The PDK used here is ASAP7 with modified .lib files: the timing, capacitance and power values were changed, while the .lef, .gds and wire RC files are unchanged. All results below are for the modified .lib, and differ from what the original PDK gives.

==> src/rtl/sprite_draw_scheduler.sv <==
// sprite_draw_scheduler
// Round-robin owner of the single VGA plot port. The winning requester's base
// coordinates are latched once, then the shared offset table is walked through
// indices 1..PIXELS. Each offset is added to the base, and one registered plot
// strobe is produced per on-screen pixel.
module sprite_draw_scheduler #(
   parameter int NUM_REQ = 4,
   parameter int PIXELS  = 23,
   parameter int IDX_W   = 5,
   parameter int X_MAX   = 159,
   parameter int Y_MAX   = 119
) (
   input  logic                   clk,
   input  logic                   reset,
   input  logic [NUM_REQ-1:0]     req,
   input  logic [8*NUM_REQ-1:0]   req_x,
   input  logic [7*NUM_REQ-1:0]   req_y,
   input  logic [3*NUM_REQ-1:0]   req_color,
   input  logic [3:0]             off_x,
   input  logic [4:0]             off_y,
   output logic [IDX_W-1:0]       pix_idx,
   output logic [NUM_REQ-1:0]     grant,
   output logic [NUM_REQ-1:0]     done,
   output logic [7:0]             out_x,
   output logic [6:0]             out_y,
   output logic [2:0]             out_color,
   output logic                   plot,
   output logic                   busy
);

   localparam int RR_W = $clog2(NUM_REQ);

   typedef enum logic [1:0] {S_IDLE, S_LOAD, S_DRAW, S_DONE} state_t;

   state_t              r_state;
   logic [RR_W-1:0]     r_rr;
   logic [RR_W-1:0]     r_w;
   logic [7:0]          r_bx;
   logic [6:0]          r_by;
   logic [2:0]          r_col;
   logic [IDX_W-1:0]    r_pix_idx;
   logic [NUM_REQ-1:0]  r_grant;
   logic [NUM_REQ-1:0]  r_done;
   logic [7:0]          r_out_x;
   logic [6:0]          r_out_y;
   logic [2:0]          r_out_color;
   logic                r_plot;
   logic                r_busy;

   logic [RR_W-1:0]     w_win;
   logic [NUM_REQ-1:0]  w_win_onehot;
   logic [8:0]          w_sx;
   logic [7:0]          w_sy;

   // First pending requester at or above the pointer, wrapping past the top.
   function automatic logic [RR_W-1:0] f_pick(input logic [NUM_REQ-1:0] r,
                                              input logic [RR_W-1:0]    p);
      logic [RR_W-1:0] win;
      logic            found;
      int              j;
      win   = '0;
      found = 1'b0;
      for (int i = 0; i < NUM_REQ; i++) begin
         j = int'(p) + i;
         if (j >= NUM_REQ) j = j - NUM_REQ;
         if (!found && r[RR_W'(j)]) begin
            found = 1'b1;
            win   = RR_W'(j);
         end
      end
      return win;
   endfunction

   // Pointer moves one past the requester just served so it goes to the back.
   function automatic logic [RR_W-1:0] f_next_rr(input logic [RR_W-1:0] w);
      if (int'(w) == NUM_REQ - 1) return '0;
      return w + RR_W'(1);
   endfunction

   // Full-width sums are compared so that carries past the screen edge clip.
   function automatic logic f_on_screen(input logic [8:0] sx, input logic [7:0] sy);
      return (sx <= 9'(X_MAX)) && (sy <= 8'(Y_MAX));
   endfunction

   assign w_win        = f_pick(req, r_rr);
   assign w_win_onehot = NUM_REQ'(1) << w_win;
   assign w_sx         = {1'b0, r_bx} + {5'b0, off_x};
   assign w_sy         = {1'b0, r_by} + {3'b0, off_y};

   // Scheduler FSM: arbitration, table walk and all registered plot outputs.
   always_ff @(posedge clk or posedge reset) begin
      if (reset) begin
         r_state     <= S_IDLE;
         r_rr        <= '0;
         r_w         <= '0;
         r_bx        <= '0;
         r_by        <= '0;
         r_col       <= '0;
         r_pix_idx   <= '0;
         r_grant     <= '0;
         r_done      <= '0;
         r_out_x     <= '0;
         r_out_y     <= '0;
         r_out_color <= '0;
         r_plot      <= 1'b0;
         r_busy      <= 1'b0;
      end else begin
         case (r_state)
            S_IDLE: begin
               r_grant   <= '0;
               r_done    <= '0;
               r_plot    <= 1'b0;
               r_pix_idx <= '0;
               if (|req) begin
                  r_w     <= w_win;
                  r_bx    <= req_x[8*w_win +: 8];
                  r_by    <= req_y[7*w_win +: 7];
                  r_col   <= req_color[3*w_win +: 3];
                  r_grant <= w_win_onehot;
                  r_busy  <= 1'b1;
                  r_state <= S_LOAD;
               end
            end
            S_LOAD: begin
               r_pix_idx <= IDX_W'(1);
               r_state   <= S_DRAW;
            end
            S_DRAW: begin
               r_out_x     <= w_sx[7:0];
               r_out_y     <= w_sy[6:0];
               r_out_color <= r_col;
               r_plot      <= f_on_screen(w_sx, w_sy);
               if (r_pix_idx == IDX_W'(PIXELS)) begin
                  r_pix_idx <= '0;
                  r_done    <= r_grant;
                  r_state   <= S_DONE;
               end else begin
                  r_pix_idx <= r_pix_idx + IDX_W'(1);
               end
            end
            S_DONE: begin
               r_grant   <= '0;
               r_done    <= '0;
               r_plot    <= 1'b0;
               r_busy    <= 1'b0;
               r_pix_idx <= '0;
               r_rr      <= f_next_rr(r_w);
               r_state   <= S_IDLE;
            end
            default: r_state <= S_IDLE;
         endcase
      end
   end

   assign pix_idx   = r_pix_idx;
   assign grant     = r_grant;
   assign done      = r_done;
   assign out_x     = r_out_x;
   assign out_y     = r_out_y;
   assign out_color = r_out_color;
   assign plot      = r_plot;
   assign busy      = r_busy;

endmodule

==> config.mk <==
export PLATFORM = asap7
export DESIGN_NAME = sprite_draw_scheduler
export DESIGN_NICKNAME = d
export VERILOG_FILES = /design/src/rtl/sprite_draw_scheduler.sv
export SDC_FILE = /design/constraint.sdc
export NUM_CORES = 1
export LEC_CHECK = 0
export ABC_AREA = 1
export BC_NLDM_LIB_FILES = /design/modified/asap7sc7p5t_AO_RVT_FF_nldm_211120.lib /design/modified/asap7sc7p5t_INVBUF_RVT_FF_nldm_220122.lib /design/modified/asap7sc7p5t_OA_RVT_FF_nldm_211120.lib /design/modified/asap7sc7p5t_SIMPLE_RVT_FF_nldm_211120.lib /design/modified/asap7sc7p5t_SEQ_RVT_FF_nldm_220123.lib
export BUFFER_PORTS_ARGS = -buffer_cell BUFx2_ASAP7_75t_R
export CAP_MARGIN = 20
export CORE_MARGIN = 1
export CORE_UTILIZATION = 30
export CORNER = BC
export DETAILED_ROUTE_END_ITERATION = 7
export SYNTH_ARGS = -nofsm -noshare
export SYNTH_HDL_FRONTEND = slang
export SYNTH_SLANG_ARGS = --single-unit
==> constraint.sdc <==
# times in ps, capacitances in fF
create_clock -name clk -period 302 [get_ports clk]
set_clock_uncertainty 10 [all_clocks]
set_input_delay 45.3 -clock clk [delete_from_list [all_inputs] [get_ports clk]]
set_output_delay 45.3 -clock clk [all_outputs]
set_load 1 [all_outputs]
==> asap7_excerpts/config.mk <==
# Excerpt of asap7/config.mk
# The design's config.mk overrides what is set with ?=.
export DONT_USE_CELLS          = *x1p*_ASAP7* *xp*_ASAP7*
export DONT_USE_CELLS          += SDF* ICG*
export IO_PLACER_H             ?= M4
export IO_PLACER_V             ?= M5
export PLACE_DENSITY ?= 0.60
export MIN_ROUTING_LAYER       ?= M2
export MIN_CLK_ROUTING_LAYER   ?= M4
export MAX_ROUTING_LAYER       ?= M7
==> asap7_excerpts/tech.lef <==
# Excerpt of asap7/lef/asap7_tech_1x_201209.lef
LAYER M2
  TYPE ROUTING ;
  DIRECTION HORIZONTAL ;
  WIDTH 0.018 ;
  PITCH 0.045 0.036 ;
END M2
LAYER M3
  TYPE ROUTING ;
  DIRECTION VERTICAL ;
  PITCH 0.036 ;
  WIDTH 0.018 ;
END M3
LAYER M4
  TYPE ROUTING ;
  DIRECTION HORIZONTAL ;
  PITCH 0.048 ;
  WIDTH 0.024 ;
END M4
LAYER M5
  TYPE ROUTING ;
  DIRECTION VERTICAL ;
  PITCH 0.048 ;
  WIDTH 0.024 ;
END M5
LAYER M6
  TYPE ROUTING ;
  DIRECTION HORIZONTAL ;
  PITCH 0.064 ;
  WIDTH 0.032 ;
END M6
LAYER M7
  TYPE ROUTING ;
  DIRECTION VERTICAL ;
  PITCH 0.064 ;
  WIDTH 0.032 ;
  TYPE ROUTING ;
  DIRECTION VERTICAL ;
END M7
# Excerpt of asap7/lef/asap7sc7p5t_28_R_1x_220121a.lef
SITE asap7sc7p5t
  CLASS CORE ;
  SIZE 0.054 BY 0.270 ;
END asap7sc7p5t
==> asap7_excerpts/setRC.tcl <==
# Excerpt of asap7/setRC.tcl
# Resistance in kohm and capacitance in fF, per um of wire. Final timing uses extracted values instead.
set_layer_rc -layer M2 -resistance 4.62311E-02 -capacitance 1.84542E-01
set_layer_rc -layer M3 -resistance 3.63251E-02 -capacitance 1.53955E-01
set_layer_rc -layer M4 -resistance 2.03083E-02 -capacitance 1.89434E-01
set_layer_rc -layer M5 -resistance 1.93005E-02 -capacitance 1.71593E-01
set_layer_rc -layer M6 -resistance 1.18619E-02 -capacitance 1.76146E-01
set_layer_rc -layer M7 -resistance 1.25311E-02 -capacitance 1.47030E-01
set_wire_rc -signal -resistance 3.23151E-02 -capacitance 1.73323E-01
set_wire_rc -clock -resistance 5.13971E-02 -capacitance 1.44549E-01
==> asap7_excerpts/modified/cells.lib <==
/* Modified .lib (not the original ASAP7 values) */
/* An excerpt, not the whole library; the values are the modified ones that the flow read. It holds,
   for a selection of cell families, the type with the most total area after synthesis. It also
   covers part of the worst setup path after synthesis. Some of that path's arcs have their delay
   table, with only the index points near the path's slews and loads. Where several tables fit an
   arc's edges, the slowest sets its delay; tables that set no delay on this path are left out.
   Further tables are examples, with their first few index points only. Units and nominal
   conditions, the same in each file, are given once. Everything else is left out. */
/* /design/modified/asap7sc7p5t_AO_RVT_FF_nldm_211120.lib (modified) */
library (asap7sc7p5t_AO_RVT_FF_nldm_211120) {
  delay_model : table_lookup;
  capacitive_load_unit (1,ff);
  leakage_power_unit : "1pW";
  time_unit : "1ps";
  voltage_unit : "1V";
  nom_voltage : 0.77;
  lu_table_template (delay_template_7x7_x1) {
    variable_1 : input_net_transition;
    variable_2 : total_output_net_capacitance;
  }
  cell (AO21x1_ASAP7_75t_R) {
    area : 0.08748;
    leakage_power () {
      value : 63.1516;
    }
    pin (Y) {
      direction : output;
      function : "(A1 * A2) + (B)";
      timing () {
        related_pin : "B";
        timing_sense : positive_unate;
        timing_type : combinational;
        when : "(!A1 * A2)";
        cell_rise (delay_template_7x7_x1) {
          index_1 ("5, 10");
          index_2 ("0.72, 1.44");
          values ( \
            "8.89498, 10.7308", \
            "10.1753, 11.987" \
          );
        }
      }
    }
    pin (A1) {
      direction : input;
      capacitance : 0.74401;
    }
    pin (A2) {
      direction : input;
      capacitance : 0.761008;
    }
    pin (B) {
      direction : input;
      capacitance : 0.761356;
    }
  }
}
/* /design/modified/asap7sc7p5t_INVBUF_RVT_FF_nldm_220122.lib (modified) */
library (asap7sc7p5t_INVBUF_RVT_FF_nldm_211120) {
  lu_table_template (delay_template_7x7_x1) {
    variable_1 : input_net_transition;
    variable_2 : total_output_net_capacitance;
  }
  power_lut_template (power_template_7x7_x1) {
    variable_1 : input_transition_time;
    variable_2 : total_output_net_capacitance;
  }
  cell (BUFx2_ASAP7_75t_R) {
    area : 0.0729;
    leakage_power () {
      value : 53.9267;
    }
    pin (Y) {
      direction : output;
      function : "A";
      timing () {
        related_pin : "A";
        timing_sense : positive_unate;
        timing_type : combinational;
        cell_rise (delay_template_7x7_x1) {
          index_1 ("5, 10");
          index_2 ("1.44, 2.88");
          values ( \
            "7.44314, 8.78456", \
            "8.3375, 9.6755" \
          );
        }
      }
    }
    pin (A) {
      direction : input;
      capacitance : 0.652057;
    }
  }
  cell (INVx1_ASAP7_75t_R) {
    area : 0.04374;
    leakage_power () {
      value : 17.6127;
    }
    pin (Y) {
      direction : output;
      function : "!A";
      timing () {
        related_pin : "A";
        timing_sense : negative_unate;
        timing_type : combinational;
        cell_rise (delay_template_7x7_x1) {
          index_1 ("5, 10, 20");
          index_2 ("0.72, 1.44");
          values ( \
            "3.55216, 4.90282", \
            "4.56302, 6.05296", \
            "5.99357, 7.97267" \
          );
        }
      }
      internal_power () {
        related_pin : "A";
        rise_power (power_template_7x7_x1) {
          index_1 ("5, 10, 20");
          index_2 ("0.72, 1.44, 2.88");
          values ( \
            "0.145186, 0.149528, 0.153091", \
            "0.139789, 0.142403, 0.145047", \
            "0.141674, 0.142695, 0.143547" \
          );
        }
      }
    }
    pin (A) {
      direction : input;
      capacitance : 0.622182;
    }
  }
}
/* /design/modified/asap7sc7p5t_OA_RVT_FF_nldm_211120.lib (modified) */
library (asap7sc7p5t_OA_RVT_FF_nldm_211120) {
  lu_table_template (delay_template_7x7_x1) {
    variable_1 : input_net_transition;
    variable_2 : total_output_net_capacitance;
  }
  power_lut_template (power_template_7x7_x1) {
    variable_1 : input_transition_time;
    variable_2 : total_output_net_capacitance;
  }
  cell (OA21x2_ASAP7_75t_R) {
    area : 0.10206;
    pin (Y) {
      direction : output;
      function : "(A1 * B) + (A2 * B)";
      timing () {
        related_pin : "A2";
        timing_sense : positive_unate;
        timing_type : combinational;
        cell_fall (delay_template_7x7_x1) {
          index_1 ("10, 20");
          index_2 ("2.88, 5.76");
          values ( \
            "13.262, 15.8988", \
            "15.1895, 17.8202" \
          );
        }
      }
    }
    pin (A1) {
      direction : input;
      capacitance : 0.556521;
    }
    pin (A2) {
      direction : input;
      capacitance : 0.583641;
    }
    pin (B) {
      direction : input;
      capacitance : 0.572689;
    }
  }
  cell (OAI21x1_ASAP7_75t_R) {
    area : 0.11664;
    leakage_power () {
      value : 47.6188;
    }
    pin (Y) {
      direction : output;
      function : "(!A1 * !A2) + (!B)";
      internal_power () {
        related_pin : "B";
        when : "(!A1 * A2)";
        rise_power (power_template_7x7_x1) {
          index_1 ("5, 10, 20");
          index_2 ("0.72, 1.44, 2.88");
          values ( \
            "0.56938, 0.58039, 0.595702", \
            "0.55619, 0.562834, 0.576871", \
            "0.556348, 0.56139, 0.566642" \
          );
        }
      }
    }
    pin (A1) {
      direction : input;
      capacitance : 1.11529;
    }
    pin (A2) {
      direction : input;
      capacitance : 0.971028;
    }
    pin (B) {
      direction : input;
      capacitance : 1.241;
    }
  }
}
/* /design/modified/asap7sc7p5t_SIMPLE_RVT_FF_nldm_211120.lib (modified) */
library (asap7sc7p5t_SIMPLE_RVT_FF_nldm_250407) {
  lu_table_template (delay_template_7x7) {
    variable_1 : input_net_transition;
    variable_2 : total_output_net_capacitance;
  }
  cell (AND2x2_ASAP7_75t_R) {
    area : 0.08748;
    pin (Y) {
      direction : output;
      function : "(A * B)";
      timing () {
        related_pin : "A";
        timing_sense : positive_unate;
        timing_type : combinational;
        cell_rise (delay_template_7x7) {
          index_1 ("5, 10");
          index_2 ("1.44, 2.88, 5.76");
          values ( \
            "12.6074, 14.7662, 18.4901", \
            "13.4489, 15.6056, 19.3246" \
          );
        }
      }
    }
    pin (A) {
      direction : input;
      capacitance : 0.752151;
    }
    pin (B) {
      direction : input;
      capacitance : 0.767425;
    }
  }
  cell (AND3x1_ASAP7_75t_R) {
    area : 0.08748;
    cell_leakage_power : 38.0446;
    leakage_power () {
      value : 38.0446;
    }
    pin (Y) {
      direction : output;
      function : "(A * B * C)";
    }
    pin (A) {
      direction : input;
      capacitance : 0.868918;
    }
    pin (B) {
      direction : input;
      capacitance : 0.814555;
    }
    pin (C) {
      direction : input;
      capacitance : 0.858405;
    }
  }
  cell (FAx1_ASAP7_75t_R) {
    area : 0.20412;
    cell_leakage_power : 129.433;
    leakage_power () {
      value : 129.433;
    }
    pin (CON) {
      direction : output;
      function : "(!A * !B) + (!A * !CI) + (!B * !CI)";
      timing () {
        related_pin : "CI";
        timing_sense : negative_unate;
        timing_type : combinational;
        when : "(!A * B)";
        cell_rise (delay_template_7x7) {
          index_1 ("5, 10, 20");
          index_2 ("1.44, 2.88, 5.76");
          values ( \
            "11.282, 16.2033, 25.9112", \
            "12.2249, 17.1815, 26.9203", \
            "14.2166, 19.1784, 28.9528" \
          );
        }
      }
    }
    pin (SN) {
      direction : output;
      function : "(A * B * !CI) + (A * !B * CI) + (!A * B * CI) + (!A * !B * !CI)";
    }
    pin (A) {
      direction : input;
      capacitance : 2.02285;
    }
    pin (B) {
      direction : input;
      capacitance : 2.21956;
    }
    pin (CI) {
      direction : input;
      capacitance : 1.63478;
    }
  }
  cell (NAND2x1_ASAP7_75t_R) {
    area : 0.08748;
    cell_leakage_power : 73.753;
    leakage_power () {
      value : 73.753;
    }
    pin (Y) {
      direction : output;
      function : "(!A) + (!B)";
      timing () {
        related_pin : "B";
        timing_sense : negative_unate;
        timing_type : combinational;
        cell_rise (delay_template_7x7) {
          index_1 ("5, 10");
          index_2 ("2.88, 5.76");
          values ( \
            "13.3821, 21.7592", \
            "15.1403, 23.5762" \
          );
        }
      }
    }
    pin (A) {
      direction : input;
      capacitance : 1.20846;
    }
    pin (B) {
      direction : input;
      capacitance : 1.21022;
    }
  }
  cell (NOR2x1_ASAP7_75t_R) {
    area : 0.08748;
    cell_leakage_power : 42.6618;
    leakage_power () {
      value : 42.6618;
    }
    pin (Y) {
      direction : output;
      function : "(!A * !B)";
      timing () {
        related_pin : "A";
        timing_sense : negative_unate;
        timing_type : combinational;
        cell_fall (delay_template_7x7) {
          index_1 ("20, 40");
          index_2 ("1.44, 2.88");
          values ( \
            "13.0528, 16.8839", \
            "16.8677, 21.8466" \
          );
        }
      }
    }
    pin (A) {
      direction : input;
      capacitance : 1.23107;
    }
    pin (B) {
      direction : input;
      capacitance : 1.24773;
    }
  }
  cell (OR2x2_ASAP7_75t_R) {
    area : 0.08748;
    cell_leakage_power : 52.3315;
    leakage_power () {
      value : 52.3315;
    }
    pin (Y) {
      direction : output;
      function : "(A) + (B)";
      timing () {
        related_pin : "A";
        timing_sense : positive_unate;
        timing_type : combinational;
        cell_rise (delay_template_7x7) {
          index_1 ("5, 10, 20");
          index_2 ("1.44, 2.88, 5.76");
          values ( \
            "9.71292, 11.3145, 14.1379", \
            "10.7742, 12.3716, 15.2003", \
            "12.7744, 14.3718, 17.193" \
          );
        }
      }
    }
    pin (A) {
      direction : input;
      capacitance : 0.740614;
    }
    pin (B) {
      direction : input;
      capacitance : 0.737934;
    }
  }
  cell (TIEHIx1_ASAP7_75t_R) {
    area : 0.04374;
    cell_leakage_power : 0.743768;
    leakage_power () {
      value : 0.743768;
    }
    pin (H) {
      direction : output;
      function : "1";
    }
  }
  cell (XOR2x2_ASAP7_75t_R) {
    area : 0.16038;
    cell_leakage_power : 126.176;
    leakage_power () {
      value : 126.176;
    }
    pin (Y) {
      direction : output;
      function : "(A * !B) + (!A * B)";
      timing () {
        related_pin : "A";
        timing_sense : non_unate;
        timing_type : combinational;
        cell_rise (delay_template_7x7) {
          index_1 ("40, 80");
          index_2 ("1.44, 2.88, 5.76");
          values ( \
            "21.3442, 23.1207, 26.1548", \
            "25.1682, 26.9495, 29.9841" \
          );
        }
      }
    }
    pin (A) {
      direction : input;
      capacitance : 0.985868;
    }
    pin (B) {
      direction : input;
      capacitance : 1.07092;
    }
  }
}
/* /design/modified/asap7sc7p5t_SEQ_RVT_FF_nldm_220123.lib (modified) */
library (asap7sc7p5t_SEQ_RVT_FF_nldm_220123) {
  lu_table_template (delay_template_7x7) {
    variable_1 : input_net_transition;
    variable_2 : total_output_net_capacitance;
  }
  power_lut_template (passive_power_template_7x1) {
    variable_1 : input_transition_time;
  }
  cell (DFFASRHQNx1_ASAP7_75t_R) {
    area : 0.37908;
    leakage_power () {
      value : 154.444;
    }
    pin (QN) {
      direction : output;
      function : "IQN";
      timing () {
        related_pin : "CLK";
        timing_sense : non_unate;
        timing_type : rising_edge;
        cell_rise (delay_template_7x7) {
          index_1 ("5, 10, 20");
          index_2 ("0.72, 1.44");
          values ( \
            "28.8162, 31.5711", \
            "29.998, 32.7608", \
            "32.1101, 34.8732" \
          );
        }
      }
    }
    pin (CLK) {
      direction : input;
      capacitance : 0.553467;
      internal_power () {
        when : "(!D * !RESETN * !SETN * !QN)";
        rise_power (passive_power_template_7x1) {
          index_1 ("5, 10, 20");
          values ( \
            "0.49506, 0.487897, 0.480959" \
          );
        }
      }
    }
    pin (D) {
      direction : input;
      capacitance : 0.685772;
    }
    pin (RESETN) {
      direction : input;
      capacitance : 0.8832;
    }
    pin (SETN) {
      direction : input;
      capacitance : 1.28091;
    }
    ff (IQN,IQNN) {
      clear : "!SETN";
      clocked_on : "CLK";
      next_state : "!D";
      preset : "!RESETN";
    }
  }
}
# results with the modified .lib
Word-level counts from Yosys, hierarchy flattened
Index checks and enable logic that the tools add are counted.
Widths: inputs -> output; s select.
Cells by class
  add/subtract/negate cells: 11
  $mul: 2
  shifts and indexed selects: 4
  $lt $le $gt $ge: 10
  reduce and logical (&&, ||, !) cells: 16
  eq/ne operators: 7
  mux-type cells: 39
Operators by type and width (count)
  $shiftx 32x6->8: 1
  $shiftx 28x6->7: 1
  $mux 2: 12
  $lt 2x4->1 const B: 4
  $pmux 4 s2: 2
  $pmux 5 s3: 1
  $mux 1: 14
  $shiftx 12x5->3: 1
  $add 8x4->9: 1
  $ge 3x3->1 const B: 3
  $le 9x8->1 const B: 1
  $add 7x5->8: 1
  $bmux 1 s2: 4
  $le 8x7->1 const B: 1
  $mux 4: 2
  $pmux 2 s4: 1
  $reduce_and 2->1: 4
  $sub 2x1->2 const B: 4
  $add 2x2->3 const B: 2
  $add 5x1->5 const B: 1
  $eq 5x5->1 const B: 1
  $mul 3x2->5 const A: 1
  $mux 5: 1
  $eq 2x1->1 const B: 2
  other kinds (14): 23
Word-level totals
  output and inout port bits: 33
  input bits: 87
  word-level logic and storage cells: 103
  register bits: 57

Longest topological paths before layout
  depth in word-level cells: 18
  depth in mapped cells: 15
  depth with buffers taken out: 14

Least setup slack after synthesis
OpenSTA, ideal clock, no wires.
  path kind: input-to-reg
  start: input port off_x[0]
  end: register r_out_x[5], in the netlist out_x[5]
  buffers on the path: 0
  stages on the path: 8
  setup time: 11.4 ps
  setup slack: 114.7 ps
  arrival: 165.9 ps
  data required time: 280.6 ps
  cell sequence: AND2x2 FAx1 NOR2x1 OA21x2 NAND2x1 XOR2x2 AND2x2 AO21x1
Between the ends
  word-level cells in the longest chain between the ends: 1
Ends and longest elaborated chain
  start: declaration: line 19  | input logic [3:0] off_x,
  $add 8x4->9: line 87  | assign w_sx = {1'b0, r_bx} + {5'b0, off_x};
  end signal: assignment: line 129  | r_out_x <= w_sx[7:0];
  end: declaration: line 44  | logic [7:0] r_out_x;
No other way between the ends.
A chain may end at the register's enable or synchronous reset.

Worst setup path after layout
  start: register r_rr[0]
  end: register r_by[1]
Between the ends
  word-level cells in the longest chain between the ends: 17
  elaborated cells between the ends (all ways): 42
  classes of those cells: 7 x add/sub; 1 x mul; 4 x order compare; 1 x shift; 23 x mux; 6 x reduce/logical
Ends and longest elaborated chain
  start: declaration: line 36  | logic [RR_W-1:0] r_rr;
  start signal: assignment: line 147  | r_rr <= f_next_rr(r_w);
  branches (longest 14 deep; another with $add 2x1->3)
  $mux 2 (*): line 66  | if (!found && r[RR_W'(j)]) begin
  $mul 3x2->5 (*): line 117  | r_by <= req_y[7*w_win +: 7];
  $shiftx 28x6->7 (*): line 117
  end signal: assignment: line 117
  end: declaration: line 39  | logic [6:0] r_by;
Mark *: on every way between the ends. The select of a mux whose other input is x is not followed.

The excerpt's cells in the synthesized netlist
Cells by type
  DFFASRHQNx1: count 57, area 21.608 µm²
  OAI21x1: count 122, area 14.230 µm²
  INVx1: count 158, area 6.911 µm²
  NOR2x1: count 44, area 3.849 µm²
  OA21x2: count 28, area 2.858 µm²
  NAND2x1: count 32, area 2.799 µm²
  AO21x1: count 25, area 2.187 µm²
  XOR2x2: count 8, area 1.283 µm²
  OR2x2: count 12, area 1.050 µm²
  BUFx2: count 13, area 0.948 µm²
  AND3x1: count 8, area 0.700 µm²
  AND2x2: count 5, area 0.437 µm²
  FAx1: count 2, area 0.408 µm²
  TIEHIx1: count 1, area 0.044 µm²
  types not in the excerpt (15): count 44, area 5.890 µm²
  total: count 559, area 65.202 µm²

Slew, load and delay along the worst setup path after synthesis
OpenSTA, ideal clock, no wires.
Launch
  path kind: input-to-reg
  arrival at the input port: 45.3 ps
Arc by arc
  AND2x2: pins B->Y, transitions fall->fall, input transition 0.0 ps, load 2.40 fF, arc delay 11.8 ps
  FAx1: pins CI->CON, transitions fall->rise, input transition 8.3 ps, load 1.96 fF, arc delay 13.7 ps
  NOR2x1: pins A->Y, transitions rise->fall, input transition 24.9 ps, load 1.69 fF, arc delay 14.7 ps
  OA21x2: pins A2->Y, transitions fall->fall, input transition 16.5 ps, load 3.19 fF, arc delay 14.8 ps
  NAND2x1: pins B->Y, transitions fall->rise, input transition 8.0 ps, load 5.63 fF, arc delay 22.5 ps
  XOR2x2: pins A->Y, transitions rise->rise, input transition 42.6 ps, load 1.87 fF, arc delay 22.1 ps
  AND2x2: pins A->Y, transitions rise->rise, input transition 7.3 ps, load 0.75 fF, arc delay 12.0 ps
  AO21x1: pins B->Y, transitions rise->rise, input transition 5.8 ps, load 0.69 fF, arc delay 9.0 ps
End of the path
  arrival: 165.9 ps
  data required time: 280.6 ps
  setup slack: 114.7 ps

# results with the modified .lib
==> results.sh <==
export IMPL_ir_worst_vdd_v=0.00986
export IMPL_area_growth_pct=21.9
export IMPL_setup_viol=0
export IMPL_fmax_mhz=4170
export IMPL_p_switching_mw=1.43
export IMPL_synth_top_area_share_pct=33.1
export IMPL_hpwl_um=1070
export IMPL_drtIter0Drc=69
export IMPL_async_flop_share_pct=100
export IMPL_end_kind="register"
export IMPL_ys_ff_latch=57
export IMPL_wl_um=1340
export IMPL_yosysMostFrequentCell="INVx1"
export IMPL_postCtsHoldBufs=0
export IMPL_finalCritPeriodShare_pct=79.4
export IMPL_viasPerCell=5.57
export IMPL_r2r_cells=12
export IMPL_fin_tns_setup_ps=0
export IMPL_cts_buffers=9
export IMPL_rrSetupSlack_ps=62
export IMPL_yosysSeqAreaShare_pct=33.1
export IMPL_layoutNonFillerInstCount=840
export IMPL_antenna_left=0
export IMPL_path_cells="AND2x4, OAI21x1, OAI21x1, OR2x2, OAI21x1, OAI21x1, BUFx3, NOR2x1, OAI21x1, OAI21x1, INVx1, OAI21x1"
export IMPL_cts_root_buffer="BUFx4"
export IMPL_p_clk_share_pct=10.9
export IMPL_fp_dieW_um=16.7
export IMPL_cts_tree="built"
export IMPL_leakage_nw=25.5
export IMPL_synth_common_cells="INVx1 (158), OAI21x1 (122), DFFASRHQNx1 (57)"
export IMPL_worst_slew_pin_slew_ps=125
export IMPL_maxCapViolations=0
export IMPL_gp_congestion=0.560
export IMPL_critPathRequiredTime_ps=307
export IMPL_drc=0
export IMPL_final_util_pct=37.1
export IMPL_grt_overflow_total=0
export IMPL_crit_end="r_by[1]"
export IMPL_io_pin_count=120
export IMPL_wl_m3_um=549
export IMPL_hold_path_class="reg2reg"
export IMPL_postSynthCellCount=559
export IMPL_grt_max_degree=58
export IMPL_rr_startpoint="r_rr[0]"
export IMPL_die_area_um2=280
export IMPL_grt_pass1_wl_um=2210
export IMPL_ys_flop_type="DFFASRHQNx1"
export IMPL_p_per_area_nw_per_um2=41400
export IMPL_ys_types=29
export IMPL_fillerInstances=1177
export IMPL_vias=4682
export IMPL_drv_slew=0
export IMPL_critical_path_class="reg2reg"
export IMPL_hold_violations=0
export IMPL_yosys_area_top_type="DFFASRHQNx1"
export IMPL_syn_area_um2=65.2
export IMPL_core_area_um2=214
export IMPL_grt_usage_pct=6.03
export IMPL_slowest_stage="DFFASRHQNx1"
export IMPL_cp_start_kind="register"
export IMPL_crit_arrival_ps=245
export IMPL_m4_length_um=115
export IMPL_rsz0062_at_grt="false"
export IMPL_cpMostUsedCell="OAI21x1"
export IMPL_comb_power_share_pct=66.2
export IMPL_timing_final_crit_period_ps=240
export IMPL_avgSynthCellArea_um2=0.117
export IMPL_wl_m2_um=595
export IMPL_cts_setup_buffers=0
export IMPL_placed_cells=824
export IMPL_max_stage_delay_ps=67
export IMPL_drive_gt1_share_pct=28.4
export IMPL_outcome="finished, final reports clean"
export IMPL_crit_start="r_rr[0]"
export IMPL_diodes=0
export IMPL_port_buffers=119
export IMPL_clkLatencyLatePin_ps=27
export IMPL_clock_path_buffers=2
export IMPL_yosys_top_cells_area="DFFASRHQNx1 (33%), OAI21x1 (22%), INVx1 (11%)"
export IMPL_start_util_pct=30.4
export IMPL_cts_sinks=57
export IMPL_yosys_warnings=1
export IMPL_grt_pass1_vias=4542
export IMPL_fin_nets=816
export IMPL_swShare_pct=43.5
export IMPL_relSlewSlack_pct=60.9
export IMPL_rows=54
export IMPL_p_int_mw=1.86
export IMPL_die_h_um=16.7
export IMPL_h_tree_depth=3
export IMPL_firstDrtPassIters=3
export IMPL_path_clk_slew_ps=11
export IMPL_seq_power_share_pct=22.9
export IMPL_critPathMaxFanout=14
export IMPL_avgRoutedWirePerCell_um=1.59
export IMPL_reg2reg_to="r_by[1]"
export IMPL_cts_resized_gates=0
## per-stage QoR
stage / cell area [um^2] / setup WS [ps] / power [mW] / hold slack (ps)
after detailed placement: 77.4 / 69.0 / 2.96 / 17.4
after global routing: 79.5 / 52.5 / 3.44 / 17.3
after floorplan: 67.7 / 115 / 2.90 / 16.3
final: 79.5 / 62.2 / 3.29 / 17.2
after CTS: 79.5 / 65.9 / 3.32 / 16.7
after global placement: 77.4 / 70.0 / 2.95 / 17.2
## how the worst min path moves through the flow
stage / startpoint / end / slack [ps] / cells past startpoint
2_1_floorplan: done[0] / done[0] / 16 / 1
3_3_place_gp: done[0] / done[0] / 17 / 1
3_5_place_dp: done[2] / done[2] / 17 / 1
4_1_cts: off_y[0] / out_y[0] / 17 / 3
5_1_grt: off_y[0] / out_y[0] / 17 / 3
6_report: done[2] / done[2] / 17 / 1
## layout by cell type (no fill, tap or decap), types with 8 or more instances in the layout
cell	Yosys	routed
AND3x1	8	8
AO21x1	25	25
BUFx2	13	119
BUFx4	0	9
DFFASRHQNx1	57	57
INVx1	158	159
NAND2x1	32	32
NOR2x1	44	44
OA21x2	28	28
OAI21x1	122	122
OAI22x1	13	13
OR2x2	12	12
TIEHIx1	1	57
XOR2x2	8	8
## cell type report
type	instances	area [um^2]	share of cell area [%]
Sequential cell	57	21.6	27.2
Tap cell	108	3.15	3.96
Multi-Input combinational cell	315	33.9	42.6
Clock inverter	4	0.277	0.349
Timing Repair Buffer	124	9.11	11.5
Clock buffer	12	1.74	2.18
Tie cell	57	2.49	3.14
Inverter	163	7.22	9.08
## critical path: cells and delay by family, from the launching register on
family,cells,cell delay (ps)
AND/OR/NAND/NOR,3,50
flip-flops,1,67
buffers and inverters,2,24
AO/OA/AOI/OAI,7,64
## kinds of logic (layout without fill, tap and decap cells)
| group | Yosys count | count (layout) | share of synthesized area (%) |
|---|---|---|---|
| AOI/OAI and AO/OA | 189 | 189 | 32.6 |
| xor gates and xnor gates | 12 | 12 | 2.95 |
| adders and majority gates | 4 | 4 | 1.03 |
| buffers and inverters | 186 | 303 | 14.8 |
| DFF | 57 | 57 | 33.1 |
| other | 1 | 57 | 0.0671 |
| and+or+nand+nor | 110 | 110 | 15.3 |
## per-layer routing
layer | global-route usage (%) | share of wire (%) | vias up
M6 | 0 | 0 | 0
M5 | 2.39 | 5.6 | 0
M4 | 2.61 | 8.6 | 66
M1 | - | - | 1990
M7 | 0 | 0 | -
M2 | 14.7 | 45 | 2427
M3 | 10.2 | 41 | 199
## registers in the layout, summed over array words and instances, names as in the netlist, 3 cells and up
register / count
out_x: 8
r_bx: 8
out_y: 7
r_by: 7
pix_idx: 5
done: 4
grant: 4
out_color: 3
r_col: 3
## power groups by stage
stage / sequential [mW] / clock, mW / combinational [mW]
finish: 0.754 / 0.359 / 2.18
global route: 0.764 / 0.371 / 2.31
detailed placement: 0.764 / 0 / 2.20
global placement: 0.763 / 0 / 2.19
CTS: 0.756 / 0.364 / 2.20
floorplan: 0.735 / 0 / 2.16
Note: power is estimated with default switching activity, not from simulation.
